File: src/rtl/audio_pkg.sv
// Shared definitions for the multi-voice audio engine: note half-periods,
// sequencer state encoding and the per-channel pattern ROM.
package audio_pkg;

    // Half-periods in synth ticks; REST silences a voice
    localparam logic [6:0] REST = 7'd0;
    localparam logic [6:0] B1   = 7'd100;
    localparam logic [6:0] D2   = 7'd84;
    localparam logic [6:0] E2   = 7'd74;
    localparam logic [6:0] F2   = 7'd70;
    localparam logic [6:0] G2   = 7'd62;
    localparam logic [6:0] A2   = 7'd55;
    localparam logic [6:0] C3   = 7'd47;
    localparam logic [6:0] D3   = 7'd42;
    localparam logic [6:0] E3   = 7'd37;
    localparam logic [6:0] F3   = 7'd35;
    localparam logic [6:0] A3   = 7'd28;

    // Fixed half-periods used by the short stub pattern
    localparam logic [6:0] STUB_HP0 = 7'd2;
    localparam logic [6:0] STUB_HP1 = 7'd3;

    typedef enum logic [1:0] {
        ST_IDLE = 2'd0,
        ST_PLAY = 2'd1,
        ST_DONE = 2'd2
    } seq_state_t;

    // Pattern ROM: half-period for channel ch at pattern position pos.
    // Channel 0 carries an 8-step bassline, channel 1 a 16-step melody that
    // enters after the first 32 positions. Undefined channels stay silent.
    function automatic logic [6:0] pattern_hp(input int unsigned ch,
                                              input logic [6:0] pos,
                                              input logic use_stub);
        logic [6:0] hp;
        hp = REST;
        if (use_stub) begin
            if (ch == 0)
                hp = STUB_HP0;
            else if (ch == 1)
                hp = STUB_HP1;
        end else if (ch == 0) begin
            case (pos[2:0])
                3'd0:    hp = E2;
                3'd1:    hp = E2;
                3'd2:    hp = G2;
                3'd3:    hp = A2;
                3'd4:    hp = E2;
                3'd5:    hp = F2;
                3'd6:    hp = D2;
                default: hp = B1;
            endcase
        end else if (ch == 1) begin
            if (pos[6:5] != 2'd0) begin
                case (pos[3:0])
                    4'd0:    hp = E3;
                    4'd1:    hp = REST;
                    4'd2:    hp = D3;
                    4'd3:    hp = C3;
                    4'd4:    hp = A3;
                    4'd5:    hp = A3;
                    4'd6:    hp = F3;
                    4'd7:    hp = E3;
                    4'd8:    hp = D3;
                    4'd9:    hp = REST;
                    4'd10:   hp = C3;
                    4'd11:   hp = D3;
                    4'd12:   hp = E3;
                    4'd13:   hp = C3;
                    4'd14:   hp = A2;
                    default: hp = REST;
                endcase
            end
        end
        return hp;
    endfunction

endpackage

File: src/rtl/sq_voice.sv
// One square-wave voice: a half-period counter that toggles the output bit
// every half_period synth ticks while the voice is active.
module sq_voice
    import audio_pkg::*;
(
    input  logic       clk,
    input  logic       rst_n,
    input  logic       tick,
    input  logic       active,
    input  logic [6:0] half_period,
    output logic       square
);

    logic [6:0] period_ctr;

    // Advance the period counter on synth ticks; silence clears it to a known phase
    always_ff @(posedge clk or negedge rst_n) begin
        if (!rst_n) begin
            period_ctr <= 7'd0;
            square     <= 1'b0;
        end else if (tick) begin
            if (!active || half_period == REST) begin
                period_ctr <= 7'd0;
                square     <= 1'b0;
            end else if (period_ctr >= half_period - 7'd1) begin
                period_ctr <= 7'd0;
                square     <= ~square;
            end else begin
                period_ctr <= period_ctr + 7'd1;
            end
        end
    end

endmodule

File: src/rtl/audio_seq_engine.sv
// Multi-voice pattern sequencer: prescaler, play/stop FSM, NUM_CH square
// voices fed from the pattern ROM, and a first-order delta-sigma mixer that
// folds all voices onto one output pin.
module audio_seq_engine
    import audio_pkg::*;
#(
    parameter int NUM_CH         = 2,
    parameter int CTR_W          = 18,
    parameter int SYNTH_BIT      = 10,
    parameter int STEPS_PER_NOTE = 20,
    parameter int GATE_STEPS     = 10,
    parameter int SONG_LEN       = 128,
    parameter bit USE_STUB_ROM   = 1'b0
) (
    input  logic              clk,
    input  logic              rst_n,
    input  logic              en,
    input  logic              loop_mode,
    input  logic [NUM_CH-1:0] mute,
    output logic              audio,
    output logic              busy,
    output logic [6:0]        song_pos,
    output logic              note_strobe
);

    localparam int STEP_W = (STEPS_PER_NOTE > 1) ? $clog2(STEPS_PER_NOTE) : 1;
    localparam int SUM_W  = $clog2(NUM_CH + 1);

    localparam logic [STEP_W-1:0] STEP_LAST = STEP_W'(STEPS_PER_NOTE - 1);
    localparam logic [STEP_W:0]   GATE_LIM  = (STEP_W + 1)'(GATE_STEPS);
    localparam logic [6:0]        POS_LAST  = 7'(SONG_LEN - 1);
    localparam logic [SUM_W:0]    MIX_DIV   = (SUM_W + 1)'(NUM_CH);

    logic [CTR_W-1:0]  presc;
    logic              synth_tick;
    logic              seq_tick;

    seq_state_t        state, state_nxt;
    logic [STEP_W-1:0] step_ctr, step_nxt;
    logic [6:0]        pos_nxt;
    logic              strobe_nxt;
    logic              gate;

    logic [6:0]        hp [NUM_CH];
    logic [NUM_CH-1:0] square;
    logic [SUM_W-1:0]  mix_sum;
    logic [SUM_W-1:0]  acc;
    logic [SUM_W:0]    mix_t;

    // Free-running prescaler; both ticks are decoded from its low bits
    always_ff @(posedge clk or negedge rst_n) begin
        if (!rst_n)
            presc <= '0;
        else
            presc <= presc + 1'b1;
    end

    assign synth_tick = &presc[SYNTH_BIT:0];
    assign seq_tick   = &presc;

    // Sequencer state, step counter, position and strobe registers
    always_ff @(posedge clk or negedge rst_n) begin
        if (!rst_n) begin
            state       <= ST_IDLE;
            step_ctr    <= '0;
            song_pos    <= 7'd0;
            note_strobe <= 1'b0;
        end else begin
            state       <= state_nxt;
            step_ctr    <= step_nxt;
            song_pos    <= pos_nxt;
            note_strobe <= strobe_nxt;
        end
    end

    // Next-state logic; dropping en in PLAY wins over a coincident seq_tick,
    // and reaching the song end without loop_mode parks in DONE without a strobe
    always_comb begin
        state_nxt  = state;
        step_nxt   = step_ctr;
        pos_nxt    = song_pos;
        strobe_nxt = 1'b0;
        case (state)
            ST_IDLE: begin
                step_nxt = '0;
                pos_nxt  = 7'd0;
                if (en)
                    state_nxt = ST_PLAY;
            end
            ST_PLAY: begin
                if (!en) begin
                    state_nxt = ST_IDLE;
                    step_nxt  = '0;
                    pos_nxt   = 7'd0;
                end else if (seq_tick) begin
                    if (step_ctr == STEP_LAST) begin
                        step_nxt = '0;
                        if (song_pos == POS_LAST) begin
                            if (loop_mode) begin
                                pos_nxt    = 7'd0;
                                strobe_nxt = 1'b1;
                            end else begin
                                state_nxt = ST_DONE;
                            end
                        end else begin
                            pos_nxt    = song_pos + 7'd1;
                            strobe_nxt = 1'b1;
                        end
                    end else begin
                        step_nxt = step_ctr + 1'b1;
                    end
                end
            end
            ST_DONE: begin
                if (!en) begin
                    state_nxt = ST_IDLE;
                    step_nxt  = '0;
                    pos_nxt   = 7'd0;
                end
            end
            default: begin
                state_nxt = ST_IDLE;
                step_nxt  = '0;
                pos_nxt   = 7'd0;
            end
        endcase
    end

    assign busy = (state == ST_PLAY);
    assign gate = (state == ST_PLAY) && ({1'b0, step_ctr} < GATE_LIM);

    for (genvar g = 0; g < NUM_CH; g++) begin : g_voice
        assign hp[g] = pattern_hp(g, song_pos, USE_STUB_ROM);

        sq_voice u_voice (
            .clk         (clk),
            .rst_n       (rst_n),
            .tick        (synth_tick),
            .active      (gate && !mute[g]),
            .half_period (hp[g]),
            .square      (square[g])
        );
    end

    // Count how many voices are currently high
    always_comb begin
        mix_sum = '0;
        for (int i = 0; i < NUM_CH; i++)
            mix_sum = mix_sum + SUM_W'(square[i]);
    end

    assign mix_t = {1'b0, acc} + {1'b0, mix_sum};

    // Delta-sigma accumulator: emit a 1 whenever the running sum crosses NUM_CH
    always_ff @(posedge clk or negedge rst_n) begin
        if (!rst_n) begin
            acc   <= '0;
            audio <= 1'b0;
        end else if (mix_t >= MIX_DIV) begin
            acc   <= SUM_W'(mix_t - MIX_DIV);
            audio <= 1'b1;
        end else begin
            acc   <= SUM_W'(mix_t);
            audio <= 1'b0;
        end
    end

endmodule

File: config.mk
export PLATFORM = asap7
export DESIGN_NAME = audio_seq_engine
export DESIGN_NICKNAME = d
export VERILOG_FILES = /design/src/rtl/audio_pkg.sv /design/src/rtl/sq_voice.sv /design/src/rtl/audio_seq_engine.sv
export SDC_FILE = /design/constraint.sdc
export NUM_CORES = 1
export LEC_CHECK = 0
export BUFFER_PORTS_ARGS = -buffer_cell BUFx2_ASAP7_75t_R
export CAP_MARGIN = 0
export CORE_MARGIN = 1.2
export CORE_UTILIZATION = 61
export CORNER = BC
export DETAILED_ROUTE_END_ITERATION = 8
export PLACE_DENSITY = 0.81
export SLEW_MARGIN = 20
export SYNTH_ARGS = -nofsm -noshare
export SYNTH_HDL_FRONTEND = slang
export SYNTH_HIERARCHICAL = 1
export SYNTH_MINIMUM_KEEP_SIZE = 0
export SYNTH_SLANG_ARGS = --single-unit
export TNS_END_PERCENT = 30
File: constraint.sdc
# times in ps, capacitances in fF
create_clock -name clk -period 445 [get_ports clk]
set_clock_uncertainty 15 [all_clocks]
set_input_delay 89 -clock clk [delete_from_list [all_inputs] [get_ports clk]]
set_output_delay 89 -clock clk [all_outputs]
set_load 5 [all_outputs]
==> out/results.md, run 1 <==
| Metric | This run |
|---|---|
| Count of unresolved DRC violations after routing | 0 |
| Critical Path AT | 381 ps |
| Floorplan die area | 137 um2 |
| Final antenna diode count | 0 |
| Fin crit share | 82.1% |
| Count of endpoints failing hold in the final timing report | 0 |
| Crit path max-delay family | simple AND/OR/NAND/NOR gates |
| Fraction of the mapped netlist area in adder cells | 1.13% |
| Number of setup violations in the final report | 0 |
| Die height | 11.7 um |
| Die W | 11.7 um |
| Cell Rows | 33 |
| Layout cell share with drive strength beyond 1 | 29.4% |
| Type of element launching the critical path | flip-flop |
| Detail-routed net length per standard cell | 1.66 um |
| Ranking of synthesized cells by area | DFFASRHQNx1 (37%), OR3x1 (7.3%), XOR2x2 (7.0%) |
| Data required time of the worst path | 461 ps |
| Most numerous cell in the Yosys netlist | DFFASRHQNx1 |
| Vias per Instance | 7.09 |
| Proportion of synthesized flip-flops having asynchronous set or reset | 100% |
| Result of the run | completed |
| Setup tns final | 0 ps |
| Post-detail-place hpwl | 620 um |
| Max Buffers Root-to-Sink | 2 |
| Clock Tree Root | BUFx2 |
| Design Power | 0.207 mW |
| Worst-margin pin slew | 175 ps |
| Combinational family with the most area after synthesis | simple AND/OR/NAND/NOR gates |
| Final routed wirelength across all metal layers | 830 um |
| Number of optimization iterations in the first detailed-route pass | 4 |
| Worst Hold Class | flip-flop to flip-flop |
| Net count of the finished layout | 441 |
| Endpoint kind of the worst setup timing path | flip-flop |
| Pins over their slew limit | 0 |
| Number of CTS-inserted buffers | 5 |
| Cells after Synth | 380 |
| Global-route wire length before repair | 1.41 mm |
| Number of max-capacitance violations reported | 0 |
| Number of top-level pins | 16 |
| Filler cells | 433 |
| Fraction of the mapped netlist area in simple logic gates | 27.9% |
| Quantity of gates resized following cts | 0 |
| Post-Syn Area per Cell | 0.139 um2 |
| Area fraction in compound gates after synthesis | 17.3% |
| Clock tree from TritonCTS | done |
| Worst rel slew slack | 45.4% |
| Worst setup slack for register-to-register paths | 80 ps |
| Power density over the cells | 3620 mW/mm2 |
| RD Place Congestion | 0.578 |
| Unrepaired setup endpoints after global routing | no |
| Slowest-stage cell, CP | DFFASRHQNx1 |
| Layout overhead on the synthesized area | 8.18% |
| Number of vias after detailed routing | 3554 |
| Most used DFF post-synth | DFFASRHQNx1 |
| Count of buffer and inverter cells on the critical path | 2 |
| Share of Yosys cell area claimed by the top area cell type | 37.4% |
| Xor and xnor fraction of the mapped netlist area | 9.79% |
| Biggest area consumer among synthesized cells | DFFASRHQNx1 |
| Largest net degree at the start of global routing | 53 |
| Overall Global Routing Usage | 7.46% |
| Hold-fix buffers, CTS | 0 |
| Cells along the critical path | OR5x1 > OR4x1 > INVx1 > INVx2 > OR3x1 > OR4x1 > OR2x2 > XOR2x2 > AND3x1 |
| Max Fanout on Critical Path | 12 |
| Top cells by instance count after synthesis | DFFASRHQNx1 (52), OR3x1 (44), INVx1 (27), XOR2x2 (23), AND2x2 (22) |
| Iteration-0 DRC Markers | 119 |
| Count of H-tree levels built during CTS | 2 |
| Achievable frequency | 2740 MHz |
| Initial core utilization | 64.1% |
| Critical Path Max Stage Delay | 60 ps |
| Most frequent cell on the critical path | OR4x1 |
| Sequential cell area fraction in the yosys report | 37.4% |
| Distinct cells, synth | 36 |
| Time the worst path needs with I/O delays and setup | 365 ps |
| Global route overflow | 0 |
| Total of buffers placed on input and output ports | 15 |
| Register bit total from synthesis | 52 |
| Vias in the first global route | 3152 |
| Register clock-pin slew on the reported worst setup and hold paths | 39 ps |
| Clock Sinks | 52 |
| Antenna violation net count after detailed routing | 0 |
| Synthesis warning total | 34 |
| CP Class | flip-flop to flip-flop |
| Buffer count from post-CTS setup fixing | 0 |
| Largest vdd supply drop | 1390 uV |
| Tightest hold margin | 20.9 ps |
| Clock latency on the worst-skew pair | 45 ps |
| Static leakage | 30.8 nW |
| Floorplan Core Area | 82.3 um2 |
| Post-synthesis cell area | 52.7 um2 |
==> cells in the final DEF (no fill, tap or decap) <==
cell	synthesis	routed
AO22x1	4	4
TIELOx1	1	4
OR4x1	12	12
BUFx3	5	1
INVx5	0	1
MAJx2	3	3
AND4x1	7	7
NOR2x1	19	19
OR5x1	6	6
AO21x1	19	19
AO32x1	3	3
AO221x1	4	4
BUFx2	11	20
NAND2x1	6	6
OR4x2	2	2
INVx1	27	27
AOI211x1	1	1
OAI21x1	13	13
OA211x2	10	10
NOR3x1	3	3
XNOR2x1	2	2
XOR2x2	23	23
AOI21x1	5	5
AND2x2	22	22
AND3x1	13	13
TIEHIx1	3	52
OA21x2	18	18
OR3x1	44	44
OAI22x1	5	5
NAND3x1	4	4
INVx4	0	1
INVx2	2	2
CKINVDCx6p67	0	1
XNOR2x2	7	7
AND5x1	1	1
DFFASRHQNx1	52	52
OR2x2	17	17
FAx1	1	1
==> state kept, by name, summed over array words and instances (netlist names) <==
register / count
g_voice.u_voice/period_ctr: 14
audio: 1
acc: 2
g_voice.u_voice/square: 2
note_strobe: 1
song_pos: 7
step_ctr: 5
presc: 18
state: 2
==> path summary, 6_finish.rpt <==
path / startpoint / to / cells after the start
max in group asynchronous: rst_n / g_voice[1].u_voice/period_ctr[6] / 1
max reg2reg: presc[0] / g_voice[0].u_voice/period_ctr[6] / 9
min in group asynchronous: rst_n / song_pos[5] / 1
max: presc[0] / g_voice[0].u_voice/period_ctr[6] / 9
min: acc[1] / audio / 1
min reg2reg: acc[1] / audio / 1
==> area by class of cell <==
class / count / area (um2) / share of cell area [%]
repair buffers: 16 / 1.18 / 2.07
inverters: 29 / 1.30 / 2.27
clock buffers: 5 / 0.365 / 0.639
clock inverters: 3 / 0.539 / 0.946
tie cells: 56 / 2.45 / 4.29
multi-input cells: 274 / 29.6 / 51.9
well taps: 66 / 1.92 / 3.37
flip-flops and latches: 52 / 19.7 / 34.6
==> report_power, final <==
| group | switching (mW) | total, mW | internal, mW |
|---|---|---|---|
| Combinational | 0.0136 | 0.0186 | 0.00500 |
| Sequential | 0.000256 | 0.101 | 0.101 |
| Clock | 0.0646 | 0.0872 | 0.0226 |
| Total | 0.0784 | 0.207 | 0.128 |
==> worst reg2reg max path, stage delays in order, from the launching register on <==
cell         delay, ps
DFFASRHQNx1         60
OR5x1               46
OR4x1               34
INVx1               44
INVx2               26
OR3x1               34
OR4x1               33
OR2x2               19
XOR2x2              24
AND3x1              16
==> through the flow <==
step / utilization (%) / setup WS (ps) / std cells / instance area (um2)
2_1_floorplan: - / 99.7 / 432 / 55.0
4_1_cts: 69.3 / 82.1 / 501 / 57.1
5_1_grt: 69.3 / 71.1 / 501 / 57.1
6_report: 69.3 / 79.9 / 501 / 57.1
3_5_place_dp: 68.2 / 90.2 / 493 / 56.1
3_3_place_gp: 68.2 / 96.6 / 493 / 56.1
==> kinds of logic (layout without fill, tap and decap cells) <==
family / Yosys count / in the layout
fa+ha+maj: 4 / 4
buf+inv: 50 / 53
compound gates: 82 / 82
simple gates: 156 / 156
flops: 52 / 52
xor+xnor: 32 / 32
other cells: 4 / 56
==> per-layer routing <==
layer	GRT usage (%)	wire length [um]	up-vias
M1	-	-	1380
M2	18.1	329	2006
M3	15.2	428	156
M4	1.52	61	12
M5	1.51	12	0
M6	0	0	0
M7	0	0	-
(Power assumes the default switching activity.)
==> inputs of run 2 (changes only) <==
--- a/config.mk
+++ b/config.mk
@@ -8,10 +8,10 @@
 export BUFFER_PORTS_ARGS = -buffer_cell BUFx2_ASAP7_75t_R
 export CAP_MARGIN = 0
 export CORE_MARGIN = 1.2
-export CORE_UTILIZATION = 61
+export CORE_UTILIZATION = 56
 export CORNER = BC
 export DETAILED_ROUTE_END_ITERATION = 8
-export PLACE_DENSITY = 0.81
+export PLACE_DENSITY = 0.78
 export SLEW_MARGIN = 20
 export SYNTH_ARGS = -nofsm -noshare
 export SYNTH_HDL_FRONTEND = slang
==> constraint.sdc (replaced) <==
# times in ps, capacitances in fF
create_clock -name clk -period 315 [get_ports clk]
set_clock_uncertainty 15 [all_clocks]
set_input_delay 63 -clock clk [delete_from_list [all_inputs] [get_ports clk]]
set_output_delay 63 -clock clk [all_outputs]
set_load 5 [all_outputs]
==> out/results.md, run 2 (synthesis results as in run 1) <==
| Metric | This run | Delta |
|---|---|---|
| Result of the run | completed |  |
| Overall Global Routing Usage | 7.35% | -0.11 points |
| Iteration-0 DRC Markers | 58 | -51% |
| Clock Tree Root | BUFx2 |  |
| Total of buffers placed on input and output ports | 15 | unchanged |
| Number of CTS-inserted buffers | 5 | unchanged |
| Number of optimization iterations in the first detailed-route pass | 4 | unchanged |
| Quantity of gates resized following cts | 0 | unchanged |
| Pint | 0.179 mW | +40% |
| Flip-flop count of the largest register, all copies and words added | 18 | unchanged |
| Cell Rows | 35 | +6.1% |
| Post-detail-place hpwl | 672 um | +8.4% |
| Layout cell share with drive strength beyond 1 | 32.2% | +2.7 points |
| Data required time of the worst path | 331 ps | -130 ps |
| Slowest-stage cell, CP | DFFASRHQNx1 |  |
| Critical Path Max Stage Delay | 54 ps | -6 ps |
| Register clock-pin slew on the reported worst setup and hold paths | 37 ps | -2 ps |
| Final antenna diode count | 0 | unchanged |
| Number of vias after detailed routing | 3617 | +1.8% |
| Commonest non-fill, non-tap cells in the layout | DFFASRHQNx1 (52), TIEHIx1 (52), OR3x1 (44) |  |
| Cells along the critical path | OR5x1 > OR4x1 > INVx4 > INVx5 > OR3x1 > OR4x1 > OR2x2 > XOR2x2 > AND3x1 |  |
| Finished Core Util | 64.3% | -5.0 points |
| Pins over their slew limit | 0 | unchanged |
| Crit path max-delay family | simple AND/OR/NAND/NOR gates |  |
| Antenna violation net count after detailed routing | 0 | unchanged |
| CP Class | flip-flop to flip-flop |  |
| M3 WL | 467 um | +9.1% |
| RD Place Congestion | 0.560 | -3.0% |
| Design Power | 0.286 mW | +38% |
| Max Fanout on Critical Path | 7 | -5 |
| Fin crit share | 95.7% | +14 points |
| Largest vdd supply drop | 2470 uV | +77% |
| Worst-margin pin slew | 175 ps | +0.0398 ps |
| Worst rel slew slack | 45.4% | about the same |
| Largest register by flop count | presc |  |
| Time the worst path needs with I/O delays and setup | 302 ps | -63.6 ps |
| Clock latency on the worst-skew pair | 44 ps | about the same |
| Fraction of power spent switching nets | 37.4% | -0.52 points |
| Hold-fix buffers, CTS | 0 | unchanged |
| Worst Hold Class | flip-flop to flip-flop |  |
| Layout overhead on the synthesized area | 10.8% |  |
| Number of setup violations in the final report | 0 | unchanged |
| M4 WL | 44 um | -28% |
| Net count of the finished layout | 457 | +3.6% |
| Power density over the cells | 4900 mW/mm2 | +35% |
| Die W | 12.1 um | +3.5% |
| Count of H-tree levels built during CTS | 2 | unchanged |
| Endpoint kind of the worst setup timing path | flip-flop |  |
| Number of max-capacitance violations reported | 0 | unchanged |
| Detail-routed net length per standard cell | 1.66 um | +0.45% |
| Type of element launching the critical path | flip-flop |  |
| Largest registers | presc (18), g_voice.u_voice/period_ctr (14), song_pos (7) |  |
| Routed M2 length | 339 um | +3.0% |
| Initial core utilization | 58.1% | -6.0 points |
| Static leakage | 33.2 nW | +8.0% |
| Count of unresolved DRC violations after routing | 0 | unchanged |
| Sequential cell fraction of total power | 49.8% | +1.0 points |
| Buffer count from post-CTS setup fixing | 0 | unchanged |
| Largest net degree at the start of global routing | 53 | unchanged |
| Clock tree from TritonCTS | done |  |
| Die height | 12.1 um | +3.5% |
| Unrepaired setup endpoints after global routing | no |  |
| Achievable frequency | 3320 MHz | +21% |
| Count of buffer and inverter cells on the critical path | 2 | unchanged |
| Critical Path AT | 317 ps | -64 ps |
| Net load switching power | 0.107 mW | +36% |
| Final routed wirelength across all metal layers | 867 um | +4.5% |
| Vias in the first global route | 3347 | +6.2% |
| Most frequent cell on the critical path | OR4x1 |  |
| Global-route wire length before repair | 1.49 mm | +5.6% |
| Vias per Instance | 6.94 | -2.1% |
| Count of endpoints failing hold in the final timing report | 0 | unchanged |
| Floorplan die area | 147 um2 | +7.1% |
| Setup tns final | 0 ps | unchanged |
| Worst setup slack for register-to-register paths | 13 ps | -66 ps |
| Global route overflow | 0 | unchanged |
| Share of total power in the clock network | 41.0% | -1.2 points |
| Highest metal layer with signal wires | M5 |  |
| Max Buffers Root-to-Sink | 2 | unchanged |
| Number of top-level pins | 16 | unchanged |
| Logic pwr share | 9.2% | +0.2 points |
| Floorplan Core Area | 90.8 um2 | +10% |
| Clock Sinks | 52 | unchanged |
-- run 2: changes by cell type in the layout (fill, tap and decap cells not counted) --
cell          previous run  this run
CKINVDCx6p67             1         0
INVx2                    2         0
INVx1                   27        26
INVx4                    1         3
INVx5                    1         3
BUFx3                    1        17
-- run 2: cell type report --
type                            count  area [um2]
Sequential cell                    52        19.7
Clock buffer                        5       0.365
Clock inverter                      3       0.277
Inverter                           29        1.43
Fill cell                         504        32.4
Tie cell                           56        2.45
Multi-Input combinational cell    274        29.6
Timing Repair Buffer               32        2.58
Tap cell                           70        2.04
-- run 2: worst paths after layout --
path	startpoint	to	cells after the start
setup / recovery	presc[2]	g_voice[0].u_voice/period_ctr[6]	9
hold / removal	acc[1]	audio	1
setup reg to reg	presc[2]	g_voice[0].u_voice/period_ctr[6]	9
hold reg to reg	acc[1]	audio	1
max in group asynchronous	rst_n	step_ctr[4]	1
min in group asynchronous	rst_n	audio	1
-- run 2: routing by layer --
layer,global-route usage [%],vias to the layer above
M7,0,-
M6,0,0
M5,1.52,0
M4,1.43,22
M3,16.1,133
M2,16.5,2053
M1,-,1409
-- run 2: stage by stage --
stage / hold slack [ps] / cell area, um2 / worst slack (ps) / cells
finish: 21.9 / 58.4 / 13.4 / 521
global route: 22.5 / 58.4 / 5.36 / 521
CTS: 21.9 / 58.4 / 14.1 / 521
detailed placement: 22.6 / 57.8 / 18.0 / 513
global placement: 21.8 / 57.8 / 21.9 / 513
floorplan: 20.1 / 55.3 / -10.0 / 432
-- run 2: power groups by stage --
| stage | Sequential (mW) | Combinational (mW) | Clock [mW] |
|---|---|---|---|
| detailed placement | 0.147 | 0.0260 | 0 |
| CTS | 0.143 | 0.0260 | 0.119 |
| global placement | 0.147 | 0.0259 | 0 |
| floorplan | 0.147 | 0.0187 | 0 |
| finish | 0.143 | 0.0263 | 0.117 |
| global route | 0.143 | 0.0282 | 0.125 |
-- run 2: worst reg2reg max path, stage delays in order (launching register included) --
cell and delay [ps]:
DFFASRHQNx1 54, OR5x1 38, OR4x1 35, INVx4 16
INVx5 11, OR3x1 30, OR4x1 31, OR2x2 19
XOR2x2 23, AND3x1 16
==> inputs of run 3 (changes only) <==
--- a/config.mk
+++ b/config.mk
@@ -10,6 +10,7 @@
 export CORE_MARGIN = 1.2
 export CORE_UTILIZATION = 56
 export CORNER = BC
+export CTS_BUF_LIST = BUFx16f_ASAP7_75t_R
 export DETAILED_ROUTE_END_ITERATION = 8
 export PLACE_DENSITY = 0.78
 export SLEW_MARGIN = 20
==> out/results.md, run 3 (synthesis results as in run 1) <==
| Metric | This run | Delta |
|---|---|---|
| Result of the run | completed |  |
| Largest net degree at the start of global routing | 53 | unchanged |
| Slowest-stage cell, CP | DFFASRHQNx1 |  |
| Floorplan die area | 147 um2 | unchanged |
| Number of vias after detailed routing | 3642 | +0.69% |
| Count of endpoints failing hold in the final timing report | 0 | unchanged |
| Multi-input combinational cell area | 29.6 um2 | unchanged |
| Filler cells | 493 | -2.2% |
| Worst-margin pin slew | 174 ps | -1.18 ps |
| Cell Rows | 35 | unchanged |
| Endpoint kind of the worst setup timing path | flip-flop |  |
| Hold-fix buffers, CTS | 0 | unchanged |
| Final routed wirelength across all metal layers | 879 um | +1.4% |
| Number of top-level pins | 16 | unchanged |
| Antenna violation net count after detailed routing | 0 | unchanged |
| Clock Tree Root | BUFx16f |  |
| Max Buffers Root-to-Sink | 2 | unchanged |
| Worst rel slew slack | 45.8% | +0.37 points |
| Number of setup violations in the final report | 0 | unchanged |
| Worst Hold Class | flip-flop to flip-flop |  |
| Worst setup slack for register-to-register paths | 15 ps | about the same |
| Time the worst path needs with I/O delays and setup | 300 ps | -1.14 ps |
| Final non-filler cell total | 521 | unchanged |
| Die height | 12.1 um | unchanged |
| Initial core utilization | 58.1% | unchanged |
| Count of H-tree levels built during CTS | 2 | unchanged |
| Vias in the first global route | 3357 | +0.30% |
| Final antenna diode count | 0 | unchanged |
| Clock latency on the worst-skew pair | 33 ps | -11 ps |
| Layout cell share with drive strength beyond 1 | 32.2% | unchanged |
| CP Class | flip-flop to flip-flop |  |
| Floorplan Core Area | 90.8 um2 | unchanged |
| Quantity of gates resized following cts | 0 | unchanged |
| Finished Core Util | 65.7% | +1.4 points |
| Power density over the cells | 7120 mW/mm2 | +45% |
| Critical Path Max Stage Delay | 52 ps | -3 ps |
| Layout overhead on the synthesized area | 13.2% |  |
| Flip-flop count of the largest register, all copies and words added | 18 | unchanged |
| Routed M2 length | 341 um | +0.59% |
| Largest vdd supply drop | 4220 uV | +71% |
| Unrepaired setup endpoints after global routing | no |  |
| Commonest non-fill, non-tap cells in the layout | DFFASRHQNx1 (52), TIEHIx1 (52), OR3x1 (44) |  |
| Number of CTS-inserted buffers | 5 | unchanged |
| Data required time of the worst path | 327 ps | -4 ps |
| Detail-routed net length per standard cell | 1.69 um | +1.4% |
| RD Place Congestion | 0.560 | unchanged |
| Critical Path AT | 312 ps | -5 ps |
| Clock tree from TritonCTS | done |  |
| Max Fanout on Critical Path | 8 | +1 |
| M3 WL | 474 um | +1.5% |
| Flip-flop and latch area | 19.7 um2 | unchanged |
| Clock Sinks | 52 | unchanged |
| Global-route wire length before repair | 1.51 mm | +1.3% |
| Total of buffers placed on input and output ports | 15 | unchanged |
| Instance count after placement with tap cells included | 513 | unchanged |
| Number of optimization iterations in the first detailed-route pass | 4 | unchanged |
| Global route overflow | 0 | unchanged |
| Net count of the finished layout | 457 | unchanged |
| Type of element launching the critical path | flip-flop |  |
| Cells along the critical path | BUFx3 > AO21x1 > XNOR2x2 > AND2x2 > OR4x2 > XNOR2x1 > OR2x2 > OA211x2 > AND3x1 > OR4x1 |  |
| Path depth of the worst reg2reg path | 10 | +1 |
| Register clock-pin slew on the reported worst setup and hold paths | 11 ps | -27 ps |
| Number of max-capacitance violations reported | 0 | unchanged |
| Number of cells on the worst hold path | 1 | unchanged |
| Overall Global Routing Usage | 7.47% | +0.11 points |
| Buffer count from post-CTS setup fixing | 0 | unchanged |
| Achievable frequency | 3330 MHz | +0.38% |
| Largest registers | presc (18), g_voice.u_voice/period_ctr (14), song_pos (7) |  |
| Static leakage | 34.6 nW | +4.3% |
| Pins over their slew limit | 0 | unchanged |
| Count of unresolved DRC violations after routing | 0 | unchanged |
| Post-detail-place hpwl | 672 um | unchanged |
| M4 WL | 46 um | +4.5% |
| Vias per Instance | 6.99 | +0.69% |
| Die W | 12.1 um | unchanged |
| Fin crit share | 95.4% | -0.36 points |
| Iteration-0 DRC Markers | 77 | +33% |
| Largest register by flop count | presc |  |
==> run 3: cell count changes in the layout (fill, tap and decap cells not counted) <==
cell | previous run | this run
BUFx2 | 20 | 15
BUFx16f | 0 | 5
==> run 3: layer usage <==
layer  GRT usage [%]  part of all wire (%)  vias up
M3              16.3                    54      153
M2              16.7                    39     2056
M4              1.43                   5.2       24
M5              1.69                   1.9        0
M7                 0                     0        -
M6                 0                     0        0
M1                 -                     -     1409
==> run 3: metrics by stage <==
| stage | hold WS, ps | setup slack, ps | TNS [ps] | instance area (um2) | total power, mW |
|---|---|---|---|---|---|
| floorplan | 20.1 | -10.0 | -39.4 | 55.3 | 0.166 |
| global placement | 21.8 | 21.9 | 0 | 57.8 | 0.173 |
| detailed placement | 22.6 | 18.0 | 0 | 57.8 | 0.173 |
| CTS | 22.9 | 15.6 | 0 | 59.7 | 0.426 |
| global route | 23.5 | 7.38 | 0 | 59.7 | 0.434 |
| finish | 22.8 | 14.6 | 0 | 59.7 | 0.425 |
==> run 3: critical path, delay by kind of cell (launching register included) <==
kind | cells | cell delay [ps]
buffers and inverters | 1 | 23
and+or+nand+nor | 5 | 111
xor gates and xnor gates | 2 | 42
AOI/OAI and AO/OA | 2 | 51
DFF | 1 | 52
==> run 3: cell type report <==
type	count	area share [%]
clock buffers	5	2.69
inverters	29	2.39
flip-flops and latches	52	33.0
tie cells	56	4.10
well taps	70	3.42
clock inverters	3	0.464
multi-input cells	274	49.6
repair buffers	32	4.32
==> run 3: final timing paths <==
check,start,end
max reg2reg,song_pos[0],g_voice[1].u_voice/square
min,acc[1],audio
max,song_pos[0],g_voice[1].u_voice/square
min reg2reg,acc[1],audio
max in group asynchronous,rst_n,step_ctr[4]
min in group asynchronous,rst_n,audio
==> run 3: power by group <==
| group | internal [mW] | switching (mW) |
|---|---|---|
| combinational | 0.00706 | 0.0192 |
| sequential | 0.144 | 0.000334 |
| clock | 0.151 | 0.103 |
| total | 0.302 | 0.123 |
